$ cat config.mk
export PLATFORM = asap7
export DESIGN_NAME = axis2bram_interface
export DESIGN_NICKNAME = d
export VERILOG_FILES = /design/src/rtl/axis2bram_interface.sv
export SDC_FILE = /design/constraint.sdc
export NUM_CORES = 1
export LEC_CHECK = 0
export ABC_CLOCK_PERIOD_IN_PS = 550
export BUFFER_PORTS_ARGS = -buffer_cell BUFx2_ASAP7_75t_R
export CORE_AREA = 1 1 11.3 11.5
export CORNER = TC
export DETAILED_ROUTE_END_ITERATION = 16
export DIE_AREA = 0 0 12.3 12.5
export GPL_ROUTABILITY_DRIVEN = 0
export PLACE_DENSITY = 0.79
export REMOVE_ABC_BUFFERS = 1
export SKIP_CTS_REPAIR_TIMING = 1
export SYNTH_ARGS = -nofsm -noshare
export SYNTH_HDL_FRONTEND = slang
export SYNTH_SLANG_ARGS = --single-unit
$ cat constraint.sdc
# times in ps, capacitances in fF
create_clock -name ACC_CLK -period 550 [get_ports ACC_CLK]
set_input_delay 82.5 -clock ACC_CLK [delete_from_list [all_inputs] [get_ports ACC_CLK]]
set_output_delay 82.5 -clock ACC_CLK [all_outputs]
set_load 2 [all_outputs]
$ cat src/rtl/axis2bram_interface.sv
// -----------------------------------------------------------------------------
// axis2bram_interface
//
// Receives one AXI4-Stream packet per CTRL_ALLOW grant. Each beat is written
// to BRAM at a byte address that steps by one word per beat. When the packet
// ends, the received byte count is pushed into the depth FIFO, and
// CTRL_FINISHED pulses for one cycle.
//
// Ports
//   ACC_CLK           clock; all logic runs on its rising edge
//   ARESET            synchronous, active-high reset
//   CTRL_ALLOW        permission to receive; must be high for two consecutive
//                     cycles to start a packet
//   CTRL_FINISHED     one-cycle pulse after the depth has been pushed
//   AXIS_TDATA/TVALID/TLAST/TREADY  stream slave (low BRAM_DATA_WIDTH bits stored)
//   BRAM_ADDR/DOUT/EN/WE            registered BRAM write port
//   DATA_DEPTH        byte count presented with DATA_DEPTH_WRITE
//   DATA_DEPTH_WRITE  depth FIFO push strobe
//   DATA_DEPTH_FULL   depth FIFO full; holds the push off
//
// Handshake: a stream beat transfers in every cycle where AXIS_TVALID and
// AXIS_TREADY are both high. The depth FIFO takes a word in every cycle where
// DATA_DEPTH_WRITE is high. DATA_DEPTH_WRITE is never asserted while
// DATA_DEPTH_FULL is high.
// -----------------------------------------------------------------------------
module axis2bram_interface #(
    parameter int AXIS_DATA_WIDTH = 64,
    parameter int BRAM_ADDR_WIDTH = 32,
    parameter int BRAM_DATA_WIDTH = 32,
    parameter int BRAM_DATA_DEPTH = 4
) (
    input  logic                         ACC_CLK,
    input  logic                         ARESET,
    input  logic                         CTRL_ALLOW,
    output logic                         CTRL_FINISHED,
    input  logic [AXIS_DATA_WIDTH-1:0]   AXIS_TDATA,
    input  logic                         AXIS_TVALID,
    input  logic                         AXIS_TLAST,
    output logic                         AXIS_TREADY,
    output logic [BRAM_ADDR_WIDTH-1:0]   BRAM_ADDR,
    output logic [BRAM_DATA_WIDTH-1:0]   BRAM_DOUT,
    output logic                         BRAM_EN,
    output logic [BRAM_DATA_WIDTH/8-1:0] BRAM_WE,
    output logic [31:0]                  DATA_DEPTH,
    output logic                         DATA_DEPTH_WRITE,
    input  logic                         DATA_DEPTH_FULL
);

    localparam int NUM_BYTES   = BRAM_DATA_WIDTH / 8;
    localparam int DEPTH_BYTES = BRAM_DATA_DEPTH * NUM_BYTES;

    localparam logic [BRAM_ADDR_WIDTH-1:0] ADDR_STEP  = BRAM_ADDR_WIDTH'(NUM_BYTES);
    localparam logic [BRAM_ADDR_WIDTH-1:0] ADDR_LIMIT = BRAM_ADDR_WIDTH'(DEPTH_BYTES);

    typedef enum logic [1:0] {
        S_IDLE  = 2'd0,
        S_RUN   = 2'd1,
        S_DEPTH = 2'd2,
        S_DONE  = 2'd3
    } state_t;

    state_t                       state;
    state_t                       state_next;
    logic                         allow_reg;
    logic [BRAM_ADDR_WIDTH-1:0]   wr_addr;
    logic                         handshake;
    logic                         space_left;

    assign handshake  = AXIS_TVALID && AXIS_TREADY;
    // Once the BRAM is full, wr_addr stops at ADDR_LIMIT. It therefore doubles
    // as the saturated byte count.
    assign space_left = (wr_addr < ADDR_LIMIT);

    // The depth is only presented while the push is pending, so the FIFO
    // never sees an intermediate count.
    assign DATA_DEPTH = (state == S_DEPTH) ? 32'(wr_addr) : 32'd0;

    always_comb begin
        state_next       = state;
        AXIS_TREADY      = 1'b0;
        DATA_DEPTH_WRITE = 1'b0;
        CTRL_FINISHED    = 1'b0;
        case (state)
            S_IDLE: begin
                // The grant must be seen on two consecutive cycles, so a
                // one-cycle glitch on CTRL_ALLOW cannot start a transfer.
                if (allow_reg && CTRL_ALLOW) begin
                    state_next = S_RUN;
                end
            end
            S_RUN: begin
                AXIS_TREADY = 1'b1;
                if (handshake && AXIS_TLAST) begin
                    state_next = S_DEPTH;
                end
            end
            S_DEPTH: begin
                DATA_DEPTH_WRITE = !DATA_DEPTH_FULL;
                if (!DATA_DEPTH_FULL) begin
                    state_next = S_DONE;
                end
            end
            S_DONE: begin
                CTRL_FINISHED = 1'b1;
                state_next    = S_IDLE;
            end
            default: state_next = S_IDLE;
        endcase
    end

    always_ff @(posedge ACC_CLK) begin
        if (ARESET) begin
            state     <= S_IDLE;
            allow_reg <= 1'b0;
            wr_addr   <= '0;
            BRAM_EN   <= 1'b0;
            BRAM_WE   <= '0;
            BRAM_ADDR <= '0;
            BRAM_DOUT <= '0;
        end else begin
            state     <= state_next;
            allow_reg <= CTRL_ALLOW;
            BRAM_EN   <= 1'b0;
            BRAM_WE   <= '0;
            // Beats arriving after the BRAM is full are accepted but dropped.
            if (handshake && space_left) begin
                BRAM_EN   <= 1'b1;
                BRAM_WE   <= '1;
                BRAM_ADDR <= wr_addr;
                BRAM_DOUT <= AXIS_TDATA[BRAM_DATA_WIDTH-1:0];
                wr_addr   <= wr_addr + ADDR_STEP;
            end
            if (state == S_IDLE || state == S_DONE) begin
                wr_addr <= '0;
            end
        end
    end

endmodule

# Word level (Yosys, flattened, before mapping)
# Cells that the tools add are included.
word_totals:
  register_bits: 104
  wordCells: 34
  output_inout_bits: 104
  inputBits: 70
classes:
  add_sub_neg: 1
  n_reduce_logical: 9
  n_eq_ne: 6
  muxes: 10
  magnitude_cmp: 1
op_table:
  columns: ["op", "count"]
  rows:
  - ["$add 32x3->32 const B", 1]
  - ["$lt 32x5->1 const B", 1]
  - ["$mux 32", 1]
  - ["$pmux 2 s4", 1]
  - ["$mux 2", 3]
  - ["$ne 2x2->1 const B", 3]
  - ["$eq 2x2->1 const B", 2]
  - ["$logic_and 1x1->1", 4]
  - ["$mux 1", 4]
  - ["$mux 4", 1]
  - ["$reduce_and 3->1", 1]
  - ["$eq 2x1->1 const B", 1]
  - ["$logic_not 2->1", 1]
  - ["$reduce_or 2->1", 1]
  - ["$logic_not 1->1", 1]
  - ["$logic_or 1x1->1", 1]

# Logic depth before layout (Yosys ltp)
# Gate-level depths: netlist of the first run.
depth:
  ltp_word: 6
  depth_mapped: 7
  mapped_depth_nobuf: 5

# Worst setup path before layout of the first run
# OpenSTA, ideal clock, no wires.
synth_timing:
  path_type: "reg-to-output"
  from: "register state[1]"
  to: "output port DATA_DEPTH[11]"
  t_required_ps: 467.5
  stages_incl_launch_ff: 6
  setup_slack_ps: 259.3
  arrival_time_ps: 208.2
  path_cell_list: "DFFHQNx1 -> INVx3 -> NAND2x1 -> BUFx2 -> BUFx2 -> NOR2x1"
synth_between:
  elab_chain_cells: 2
synth_lines:
  columns: ["item", "line", "text"]
  rows:
  - ["start, declared", "62", "state_t state;"]
  - ["start signal, assigned", "121", "state <= state_next;"]
  - ["$eq 2x2->1", "76", "assign DATA_DEPTH = (state == S_DEPTH) ? 32'(wr_addr) : 32'd0;"]
  - ["$mux 32", "76", null]
  - ["end, declared", "44", "output logic [31:0] DATA_DEPTH,"]
# No other way between the ends.

# Final worst setup path of the first run
layout_timing:
  from: "register state[0]"
  to: "output port DATA_DEPTH_WRITE"
layout_between:
  elab_chain_cells: 2
layout_lines:
  columns: ["item", "line", "text"]
  rows:
  - ["$eq 2x2->1", "83", "case (state)"]
  - ["$mux 1", "83", null]
  - ["end, declared", "45", "output logic DATA_DEPTH_WRITE,"]
# No other way between the ends.

==> results of run 1 <==
[routing by layer]
layer	vias up	global-route usage [%]	wire, microns
M1	1430	-	-
M2	1713	15.3	351
M3	191	14.2	423
M4	101	3.22	84
M5	0	5.17	90
M6	0	0	0
M7	-	0	0
[area by class of cell]
cell class	instances	area, sq um	area share [%]
clock buffers	14	1.69	2.65
well taps	76	2.22	3.48
tie cells	4	0.175	0.274
clock inverters	2	0.175	0.274
inverters	71	3.13	4.92
repair buffers	144	10.8	16.9
multi-input cells	186	17.6	27.6
flip-flops and latches	96	28.0	43.9
[synth_stat cells]
library cell / number / area (sq um)
DFFHQNx1: 96 / 28.0
INVx1: 70 / 3.06
NOR2x1: 59 / 5.16
NAND2x1: 41 / 3.59
OA211x2: 33 / 3.85
AND3x1: 30 / 2.62
BUFx2: 21 / 1.53
AND4x1: 5 / 0.510
BUFx3: 5 / 0.437
BUFx6f: 5 / 0.729
AND2x2: 3 / 0.262
AO21x1: 3 / 0.262
AND3x2: 2 / 0.204
AOI21x1: 2 / 0.233
OA21x2: 2 / 0.204
OR3x1: 2 / 0.175
AOI211x1: 1 / 0.175
BUFx12f: 1 / 0.262
INVx3: 1 / 0.0729
OAI21x1: 1 / 0.117
OR4x1: 1 / 0.102
OR5x1: 1 / 0.117
TIELOx1: 1 / 0.0437
[worst register-to-register path, delay by kind of cell (launching register included)]
| family | cells | stage delay [ps] |
|---|---|---|
| buf+inv | 2 | 82 |
| flops | 1 | 76 |
| simple gates | 3 | 171 |
| compound gates | 1 | 28 |
[kinds of logic after synthesis]
family	Yosys count	share of synthesized area [%]
AND/OR/NAND/NOR	144	24.6
buffers and inverters	103	11.8
flip-flops	96	54.1
AO/OA/AOI/OAI	42	9.36
other	1	0.0846
[worst paths after layout]
kind	start	to	slack, ps	cells past startpoint
min	ARESET	BRAM_ADDR[2]$_SDFFE_PP0P_	24	2
max	state[0]$_SDFFE_PP0P_	DATA_DEPTH_WRITE	123	4
max reg2reg	state[1]$_SDFFE_PP0P_	BRAM_DOUT[7]$_SDFFE_PP0P_	182	6
min reg2reg	BRAM_ADDR[2]$_SDFFE_PP0P_	BRAM_ADDR[2]$_SDFFE_PP0P_	57	1
[report_power, final]
group | internal (mW) | switching (mW) | total [mW]
Combinational | 0.0156 | 0.0193 | 0.0349
Clock | 0.0566 | 0.0687 | 0.125
Sequential | 0.211 | 0.00336 | 0.215
[through the flow]
| step | utilization (%) | instances | total power, mW | hold WS, ps | cell area, sq um |
|---|---|---|---|---|---|
| finish | 60.6 | 593 | 0.375 | 24.2 | 63.7 |
| global route | 60.6 | 593 | 0.385 | 19.5 | 63.7 |
| CTS | 60.6 | 593 | 0.376 | 22.3 | 63.7 |
| detailed placement | 58.8 | 577 | 0.259 | 58.4 | 61.9 |
| global placement | 58.8 | 577 | 0.259 | 58.6 | 61.9 |
| floorplan | - | 357 | 0.248 | 55.8 | 48.9 |
==> results.py, run 1 <==
metrics = {
    "outcome": {
        "status": "finished, final reports clean",
    },
    "setup_path": {
        "worstPathCellList": "NAND2x1, BUFx3, NOR2x1, BUFx2",
        "cpPeakStageDelay_ps": 84,
        "crit_buf_inv": 2,
        "arrival_ps": 344,
        "crit_family": "simple AND/OR/NAND/NOR gates",
        "required_ps": 468,
        "criticalPathCategory": "reg2out",
        "start_kind": "register",
        "cp-end-kind": "output port",
        "path_max_fanout": 21,
        "critPathSlowestCell": "DFFHQNx1",
    },
    "route": {
        "num_vias": 3435,
        "drt_iter0_drc": 98,
        "viasPerCell": 5.79,
        "post-route-drc-count": 0,
        "antenna_left": 0,
        "detail_route.first_pass.iterations": 2,
        "drt_wl_total_microns": 949,
        "wl_per_cell_microns": 1.60,
    },
    "timing": {
        "clock.fmax_mhz": 2340,
        "finalSetupViolCount": 0,
        "grt_setup_unrepaired": "false",
        "period_share_pct": 77.6,
        "slew_headroom_pct": 37.2,
        "fin_tns_setup_ps": 0,
        "worst_slack_ps": 123,
        "timing_worst_slew_pin_value_ps": 201,
        "fin_skew_ps": 6.28,
        "hold_violations": 0,
        "min_period_ps": 427,
        "maxSlewViolCount": 0,
    },
    "grt": {
        "grt_pass1_vias": 3423,
        "overflow": 0,
        "grt_max_degree": 55,
        "grt_pass1_wl_microns": 1520,
        "grt_use_total_pct": 7.65,
    },
    "synthesis": {
        "yosysUniqueCellTypes": 23,
        "ys_seq_area_share_pct": 54.1,
        "synth-seq-cells": 96,
        "synth_area_sq_um": 51.7,
        "synthCells": 386,
        "yosys_warnings": 1,
        "postSynthAreaPerCell_sq_um": 0.134,
    },
    "clocking": {
        "clk_path_buf_depth": 2,
        "h-tree-depth": 3,
        "cts_root_buf": "BUFx2",
        "clkSinkCount": 96,
        "numCtsBuffers": 9,
        "clk_pin_slew_ps": 43,
        "clk_latency_ps": 68,
        "cts_tree": "built",
    },
    "die": {
        "start_util_pct": 49.1,
        "core-area_sq_um": 105,
        "rows": 38,
        "die_h_microns": 12.5,
        "dieArea_sq_um": 154,
        "ios": 174,
        "die_w_microns": 12.3,
    },
    "final_layout": {
        "top_register": "BRAM_DOUT",
        "drive_gt1_share_pct": 38.9,
        "reg.largest.list": "BRAM_DOUT x32, BRAM_ADDR x30, wr_addr x30",
        "fill_cells": 572,
        "final_common_cell": "BUFx2",
        "n_antenna_cell": 0,
        "largest_reg_flops": 32,
        "nets": 582,
        "layout_common_cells": "BUFx2, DFFHQNx1, INVx1, NOR2x1, NAND2x1",
        "area_growth_pct": 23.3,
    },
    "placed_design": {
        "port_buffers": 137,
        "placement.setup.worst_slack_ps": 168,
        "hpwl_microns": 710,
    },
    "power": {
        "powerDensity_mw_per_mm2": 5880,
        "ir_drop_mv": 2.35,
        "power_leakage_nw": 59.8,
    },
    "job": {
        "drv_cap": 0,
    },
    "hold_path": {
        "hp-class": "in2reg",
    },
}
Power figures use the tool's default switching activity.
==> inputs of run 2 (changes only) <==
--- a/config.mk
+++ b/config.mk
@@ -5,14 +5,15 @@
 export SDC_FILE = /design/constraint.sdc
 export NUM_CORES = 1
 export LEC_CHECK = 0
-export ABC_CLOCK_PERIOD_IN_PS = 550
+export ABC_AREA = 1
+export ABC_CLOCK_PERIOD_IN_PS = 441
 export BUFFER_PORTS_ARGS = -buffer_cell BUFx2_ASAP7_75t_R
-export CORE_AREA = 1 1 11.3 11.5
+export CORE_AREA = 1 1 12.5 12.7
 export CORNER = TC
 export DETAILED_ROUTE_END_ITERATION = 16
-export DIE_AREA = 0 0 12.3 12.5
+export DIE_AREA = 0 0 13.5 13.7
 export GPL_ROUTABILITY_DRIVEN = 0
-export PLACE_DENSITY = 0.79
+export PLACE_DENSITY = 0.75
 export REMOVE_ABC_BUFFERS = 1
 export SKIP_CTS_REPAIR_TIMING = 1
 export SYNTH_ARGS = -nofsm -noshare
==> constraint.sdc (replaced) <==
# times in ps, capacitances in fF
create_clock -name ACC_CLK -period 441 [get_ports ACC_CLK]
set_input_delay 66.15 -clock ACC_CLK [delete_from_list [all_inputs] [get_ports ACC_CLK]]
set_output_delay 66.15 -clock ACC_CLK [all_outputs]
set_load 2 [all_outputs]
==> run 2 against run 1 <==
Net effect: wire length rose by 26%; cell area is 22% higher; cell count grew 18%; largest cell class is now multi-input gates; clock-buffer cell count fell by 3; register-to-register slack lost 67 ps; clock skew increased by 0.36 ps; largest power group unchanged.
==> results.py, run 2 <==
metrics = {
    "synthesis": {
        "ys_seq_area_share_pct": 43.7,
        "synth-seq-cells": 96,
        "synthTopCellsByArea": "DFFHQNx1, NOR2x1, NAND3x1",
        "async_flop_share_pct": 0,
        "yosysMostFrequentCell": "DFFHQNx1",
        "synthTopCellsByCount": "DFFHQNx1, NOR2x1, INVx1, AOI21x1, NAND3x1",
        "yosys_warnings": 1,
        "synthCells": 485,
        "yosysUniqueCellTypes": 20,
        "postSynthAreaPerCell_sq_um": 0.132,
        "synth_area_sq_um": 64.1,
        "synth_top_area_share_pct": 43.7,
        "yosysTopAreaCell": "DFFHQNx1",
        "yosys_most_used_dff": "DFFHQNx1",
    },
    "clocking": {
        "h-tree-depth": 3,
        "clk_path_buf_depth": 2,
        "cts_tree": "built",
        "clk_pin_slew_ps": 32,
        "cts_root_buf": "BUFx4",
        "clkSinkCount": 96,
        "numCtsBuffers": 9,
        "clk_latency_ps": 69,
    },
    "setup_path": {
        "cp-end-kind": "output port",
        "critPathSlowestCell": "DFFHQNx1",
        "criticalPathCategory": "reg2out",
        "worstPathCellList": "INVx2, NAND2x1, BUFx3, NOR2x1, BUFx2",
        "cpPeakStageDelay_ps": 74,
        "crit_buf_inv": 3,
        "crit_family": "buffers and inverters",
        "start_kind": "register",
        "required_ps": 375,
        "arrival_ps": 307,
        "path_max_fanout": 32,
    },
    "grt": {
        "grt_max_degree": 37,
        "grt_pass1_vias": 4129,
        "overflow": 0,
        "grt_use_total_pct": 8.02,
        "grt_pass1_wl_microns": 1920,
    },
    "power": {
        "power_leakage_nw": 68.9,
        "powerDensity_mw_per_mm2": 6570,
        "ir_drop_mv": 3.14,
        "p_total_uw": 511,
    },
    "final_layout": {
        "final_common_cell": "BUFx2",
        "reg.largest.list": "BRAM_DOUT x32, BRAM_ADDR x30, wr_addr x30",
        "largest_reg_flops": 32,
        "drive_gt1_share_pct": 28.3,
        "n_antenna_cell": 0,
        "top_register": "BRAM_DOUT",
        "area_growth_pct": 21.3,
        "layout_common_cells": "BUFx2, DFFHQNx1, NOR2x1, INVx1",
        "nets": 676,
        "fill_cells": 713,
    },
    "job": {
        "drv_cap": 0,
    },
    "route": {
        "drt_wl_total_microns": 1190,
        "antenna_left": 0,
        "num_vias": 4250,
        "wl_per_cell_microns": 1.71,
        "drt_iter0_drc": 47,
        "viasPerCell": 6.10,
        "detail_route.first_pass.iterations": 4,
        "post-route-drc-count": 0,
    },
    "die": {
        "rows": 43,
        "start_util_pct": 48.2,
        "ios": 174,
        "die_h_microns": 13.7,
        "die_w_microns": 13.5,
        "core-area_sq_um": 133,
        "dieArea_sq_um": 185,
    },
    "timing": {
        "timing_worst_slew_pin_value_ps": 214,
        "slew_headroom_pct": 33.0,
        "min_period_ps": 373,
        "worst_slack_ps": 67.9,
        "maxSlewViolCount": 0,
        "clock.fmax_mhz": 2680,
        "hold_violations": 0,
        "fin_tns_setup_ps": 0,
        "holdWs_ps": 14.9,
        "finalSetupViolCount": 0,
        "fin_skew_ps": 6.64,
        "period_share_pct": 84.6,
        "grt_setup_unrepaired": "false",
    },
    "placed_design": {
        "port_buffers": 137,
        "placement.setup.worst_slack_ps": 124,
        "hpwl_microns": 883,
    },
    "hold_path": {
        "hp-class": "in2reg",
    },
    "outcome": {
        "status": "finished, final reports clean",
    },
}
run 2: kinds of logic after synthesis:
group           share of synthesized area, %
buf+inv                                 10.0
other cells                           0.0682
xor+xnor                               0.250
simple gates                            32.3
compound gates                          13.7
flops                                   43.7
run 2: cell type report:
cell class              instances  area, sq um  area share [%]
repair buffers                143         10.6            13.7
clock buffers                  11         1.79            2.31
flip-flops and latches         96         28.0            36.0
multi-input cells             277         29.7            38.1
tie cells                       4        0.175           0.225
inverters                      75         3.31            4.26
clock inverters                 5         1.69            2.18
well taps                      86         2.51            3.23
run 2: where the power goes:
group	switching, mW	internal, mW	leakage (nW)
sequential	0.00147	0.260	21.0
clock	0.103	0.0924	3.39
combinational	0.0389	0.0144	44.5
total	0.144	0.367	68.9
run 2: stage by stage:
stage / area, sq um / util, % / instances
floorplan: 61.1 / - / 452
global placement: 74.3 / 55.9 / 681
detailed placement: 74.3 / 55.9 / 681
CTS: 77.8 / 58.5 / 697
global route: 77.8 / 58.5 / 697
finish: 77.8 / 58.5 / 697
run 2: worst paths after layout:
| path | start | end | slack [ps] | cells after the start |
|---|---|---|---|---|
| worst max register to register | state[0]$_SDFFE_PP0P_ | BRAM_DOUT[2]$_SDFFE_PP0P_ | 115 | 8 |
| worst max-delay path | state[1]$_SDFFE_PP0P_ | DATA_DEPTH[26] | 68 | 5 |
| worst min register to register | BRAM_ADDR[11]$_SDFFE_PP0P_ | BRAM_ADDR[11]$_SDFFE_PP0P_ | 59 | 2 |
| worst min-delay path | CTRL_ALLOW | allow_reg$_SDFF_PP0_ | 15 | 3 |
run 2: worst register-to-register path, stage by stage (launching register included):
cell and delay (ps):
DFFHQNx1 75, INVx2 22, NAND2x2 16, NOR2x1 15
NAND2x1 14, NOR2x2 61, BUFx6f 72, NAND3x1 22
AOI21x1 14
run 2: routing by layer:
metal	track usage, %	wire length [microns]
M2	18.0	473
M3	14.6	538
M4	3.85	126
M5	3.20	54
M6	0	0
M7	0	0
==> inputs of run 3 (changes only) <==
--- a/config.mk
+++ b/config.mk
@@ -6,12 +6,12 @@
 export NUM_CORES = 1
 export LEC_CHECK = 0
 export ABC_AREA = 1
-export ABC_CLOCK_PERIOD_IN_PS = 441
+export ABC_CLOCK_PERIOD_IN_PS = 320
 export BUFFER_PORTS_ARGS = -buffer_cell BUFx2_ASAP7_75t_R
-export CORE_AREA = 1 1 12.5 12.7
+export CORE_AREA = 1 1 12.8 13
 export CORNER = TC
 export DETAILED_ROUTE_END_ITERATION = 16
-export DIE_AREA = 0 0 13.5 13.7
+export DIE_AREA = 0 0 13.8 14
 export GPL_ROUTABILITY_DRIVEN = 0
 export PLACE_DENSITY = 0.75
 export REMOVE_ABC_BUFFERS = 1
==> constraint.sdc (replaced) <==
# times in ps, capacitances in fF
create_clock -name ACC_CLK -period 320 [get_ports ACC_CLK]
set_input_delay 48 -clock ACC_CLK [delete_from_list [all_inputs] [get_ports ACC_CLK]]
set_output_delay 48 -clock ACC_CLK [all_outputs]
set_load 2 [all_outputs]
==> run 3 against run 2 <==
Net effect: worst setup slack got worse by 56 ps; sequential power rose by 38%; cell area barely moved; combinational power rose by 49%; register-to-register slack got worse by 71 ps; die area rose by 4.5%; non-clock buffer count rose by 16; first-iteration DRC count rose by 85%; clock power rose by 2%; wire length rose by 1.5%.
==> results.py, run 3 (same netlist as run 2, synthesis figures left out) <==
metrics = {
    "outcome": {
        "status": "finished, final reports clean",
    },
    "setup_path": {
        "required_ps": 272,
        "path_max_fanout": 32,
        "crit_family": "buffers and inverters",
        "r2r_start": "wr_addr[4]$_SDFFE_PP0P_",
        "start_kind": "register",
        "r2r_end": "BRAM_DOUT[17]$_SDFFE_PP0P_",
        "crit_buf_inv": 3,
        "arrival_ps": 260,
        "worstPathCellList": "INVx2, NAND2x1, BUFx10, NOR2x1, BUFx2",
        "critPathSlowestCell": "DFFHQNx1",
        "worstRegToRegCells": 8,
        "cpPeakStageDelay_ps": 68,
        "criticalPathCategory": "reg2out",
        "ff2ff_setup_slack_ps": 44,
        "cp-end-kind": "output port",
    },
    "clocking": {
        "clk_path_buf_depth": 2,
        "h-tree-depth": 3,
        "cts_tree": "built",
        "numCtsBuffers": 9,
        "clkSinkCount": 96,
        "clk_pin_slew_ps": 32,
        "cts_root_buf": "BUFx4",
        "clk_latency_ps": 68,
    },
    "power": {
        "powerDensity_mw_per_mm2": 8240,
        "combPwrFrac_pct": 12.4,
        "power_leakage_nw": 69.8,
        "switching_power_uw": 190,
        "ir_drop_mv": 2.59,
        "power_frac_seq_pct": 56.4,
        "intPower_uw": 450,
        "swShare_pct": 29.6,
        "power_frac_clock_pct": 31.2,
    },
    "grt": {
        "grtUsagem3_pct": 14.4,
        "grt_use_total_pct": 7.79,
        "use_m4_pct": 3.19,
        "busiest_layer": "M2",
        "overflow": 0,
        "grt_pass1_wl_microns": 1950,
        "grt_util_m2_pct": 17.0,
        "grt_max_degree": 34,
        "grt_pass1_vias": 4191,
    },
    "hold_path": {
        "hp-class": "in2reg",
        "whs_path_depth": 3,
        "hp-start": "AXIS_TDATA[7]",
        "min_delay_worst_endpoint": "BRAM_DOUT[7]$_SDFFE_PP0P_",
    },
    "route": {
        "viasPerCell": 6.05,
        "drt_iter0_drc": 87,
        "post-route-drc-count": 0,
        "num_vias": 4329,
        "drt_wl_total_microns": 1210,
        "antenna_left": 0,
        "wl_per_cell_microns": 1.69,
        "detail_route.first_pass.iterations": 6,
    },
    "timing": {
        "hold_violations": 0,
        "period_share_pct": 96.2,
        "fin_skew_ps": 5.00,
        "timing_worst_slew_pin_value_ps": 141,
        "finalSetupViolCount": 0,
        "slew_headroom_pct": 56.1,
        "grt_setup_unrepaired": "false",
        "clock.fmax_mhz": 3250,
        "min_period_ps": 308,
        "holdWs_ps": 2.71,
        "maxSlewViolCount": 0,
    },
    "final_layout": {
        "largest_reg_flops": 32,
        "finalInstanceArea_sq_um": 77.7,
        "area_growth_pct": 21.2,
        "drive_gt1_share_pct": 30.1,
        "reg.largest.list": "BRAM_DOUT x32, BRAM_ADDR x30, wr_addr x30",
        "top_register": "BRAM_DOUT",
        "n_antenna_cell": 0,
        "layout_common_cells": "BUFx2, DFFHQNx1, NOR2x1, INVx1",
        "nets": 692,
        "final_common_cell": "BUFx2",
    },
    "die": {
        "ios": 174,
        "rows": 44,
        "die_h_microns": 14,
        "start_util_pct": 45.8,
        "die_w_microns": 13.8,
        "core-area_sq_um": 140,
        "dieArea_sq_um": 193,
    },
    "placed_design": {
        "placed_area_sq_um": 75.0,
        "hpwl_microns": 910,
        "port_buffers": 137,
    },
    "job": {
        "drv_cap": 0,
    },
}
-- run 3: cell types whose count changed in the layout (fill, tap and decap cells not counted), sizes merged --
cell,previous run,this run
BUF,154,169
INV,75,80
CKINVDC,5,1
-- run 3: layout make-up --
class / count / area [sq um]
clock inverter: 6 / 0.860
inverter: 75 / 3.31
clock buffer: 10 / 0.991
tie: 4 / 0.175
tap: 88 / 2.57
multi-input combinational: 277 / 29.7
sequential: 96 / 28.0
timing repair buffer: 159 / 12.1
fill: 721 / 62.2
-- run 3: power by group through the flow --
| stage | Sequential [mW] | Combinational (mW) | Clock [mW] |
|---|---|---|---|
| final | 0.361 | 0.0793 | 0.200 |
| after CTS | 0.361 | 0.0772 | 0.203 |
| after floorplan | 0.377 | 0.0470 | 0 |
| after global routing | 0.361 | 0.0832 | 0.213 |
| after global placement | 0.377 | 0.0763 | 0 |
| after detailed placement | 0.377 | 0.0771 | 0 |
-- run 3: routing by layer --
metal  routed length (microns)  share of wire [%]
M2                         471                 39
M3                         550                 45
M4                         124                 10
M5                          63                5.2
M6                           0                  0
M7                           0                  0
-- run 3: worst max-delay path by stage --
stage,start,endpoint,slack [ps],cells past startpoint
CTS,state[1]$_SDFFE_PP0P_,DATA_DEPTH_WRITE,-5,5
finish,state[1]$_SDFFE_PP0P_,DATA_DEPTH[23],12,5
global placement,wr_addr[4]$_SDFFE_PP0P_,wr_addr[2]$_SDFFE_PP0P_,52,8
detailed placement,wr_addr[4]$_SDFFE_PP0P_,wr_addr[3]$_SDFFE_PP0P_,49,8
global route,state[1]$_SDFFE_PP0P_,DATA_DEPTH[30],3,5
floorplan,state[1]$_SDFFE_PP0P_,state[1]$_SDFFE_PP0P_,-119,4
-- run 3: worst min-delay path: cells and delay by family --
family	cells	cell delay, ps
AO/OA/AOI/OAI	1	10
buffers and inverters	1	16
AND/OR/NAND/NOR	1	14
-- run 3: per-stage QoR --
step / setup TNS (ps) / instances / setup WS (ps) / total power, mW / utilization (%)
CTS: -5.48 / 705 / -4.52 / 0.641 / 55.0
global route: 0 / 715 / 2.76 / 0.658 / 55.5
finish: 0 / 715 / 12.3 / 0.640 / 55.5
global placement: 0 / 689 / 52.5 / 0.453 / 53.6
detailed placement: 0 / 689 / 48.6 / 0.454 / 53.6
floorplan: -3619 / 452 / -119 / 0.424 / -
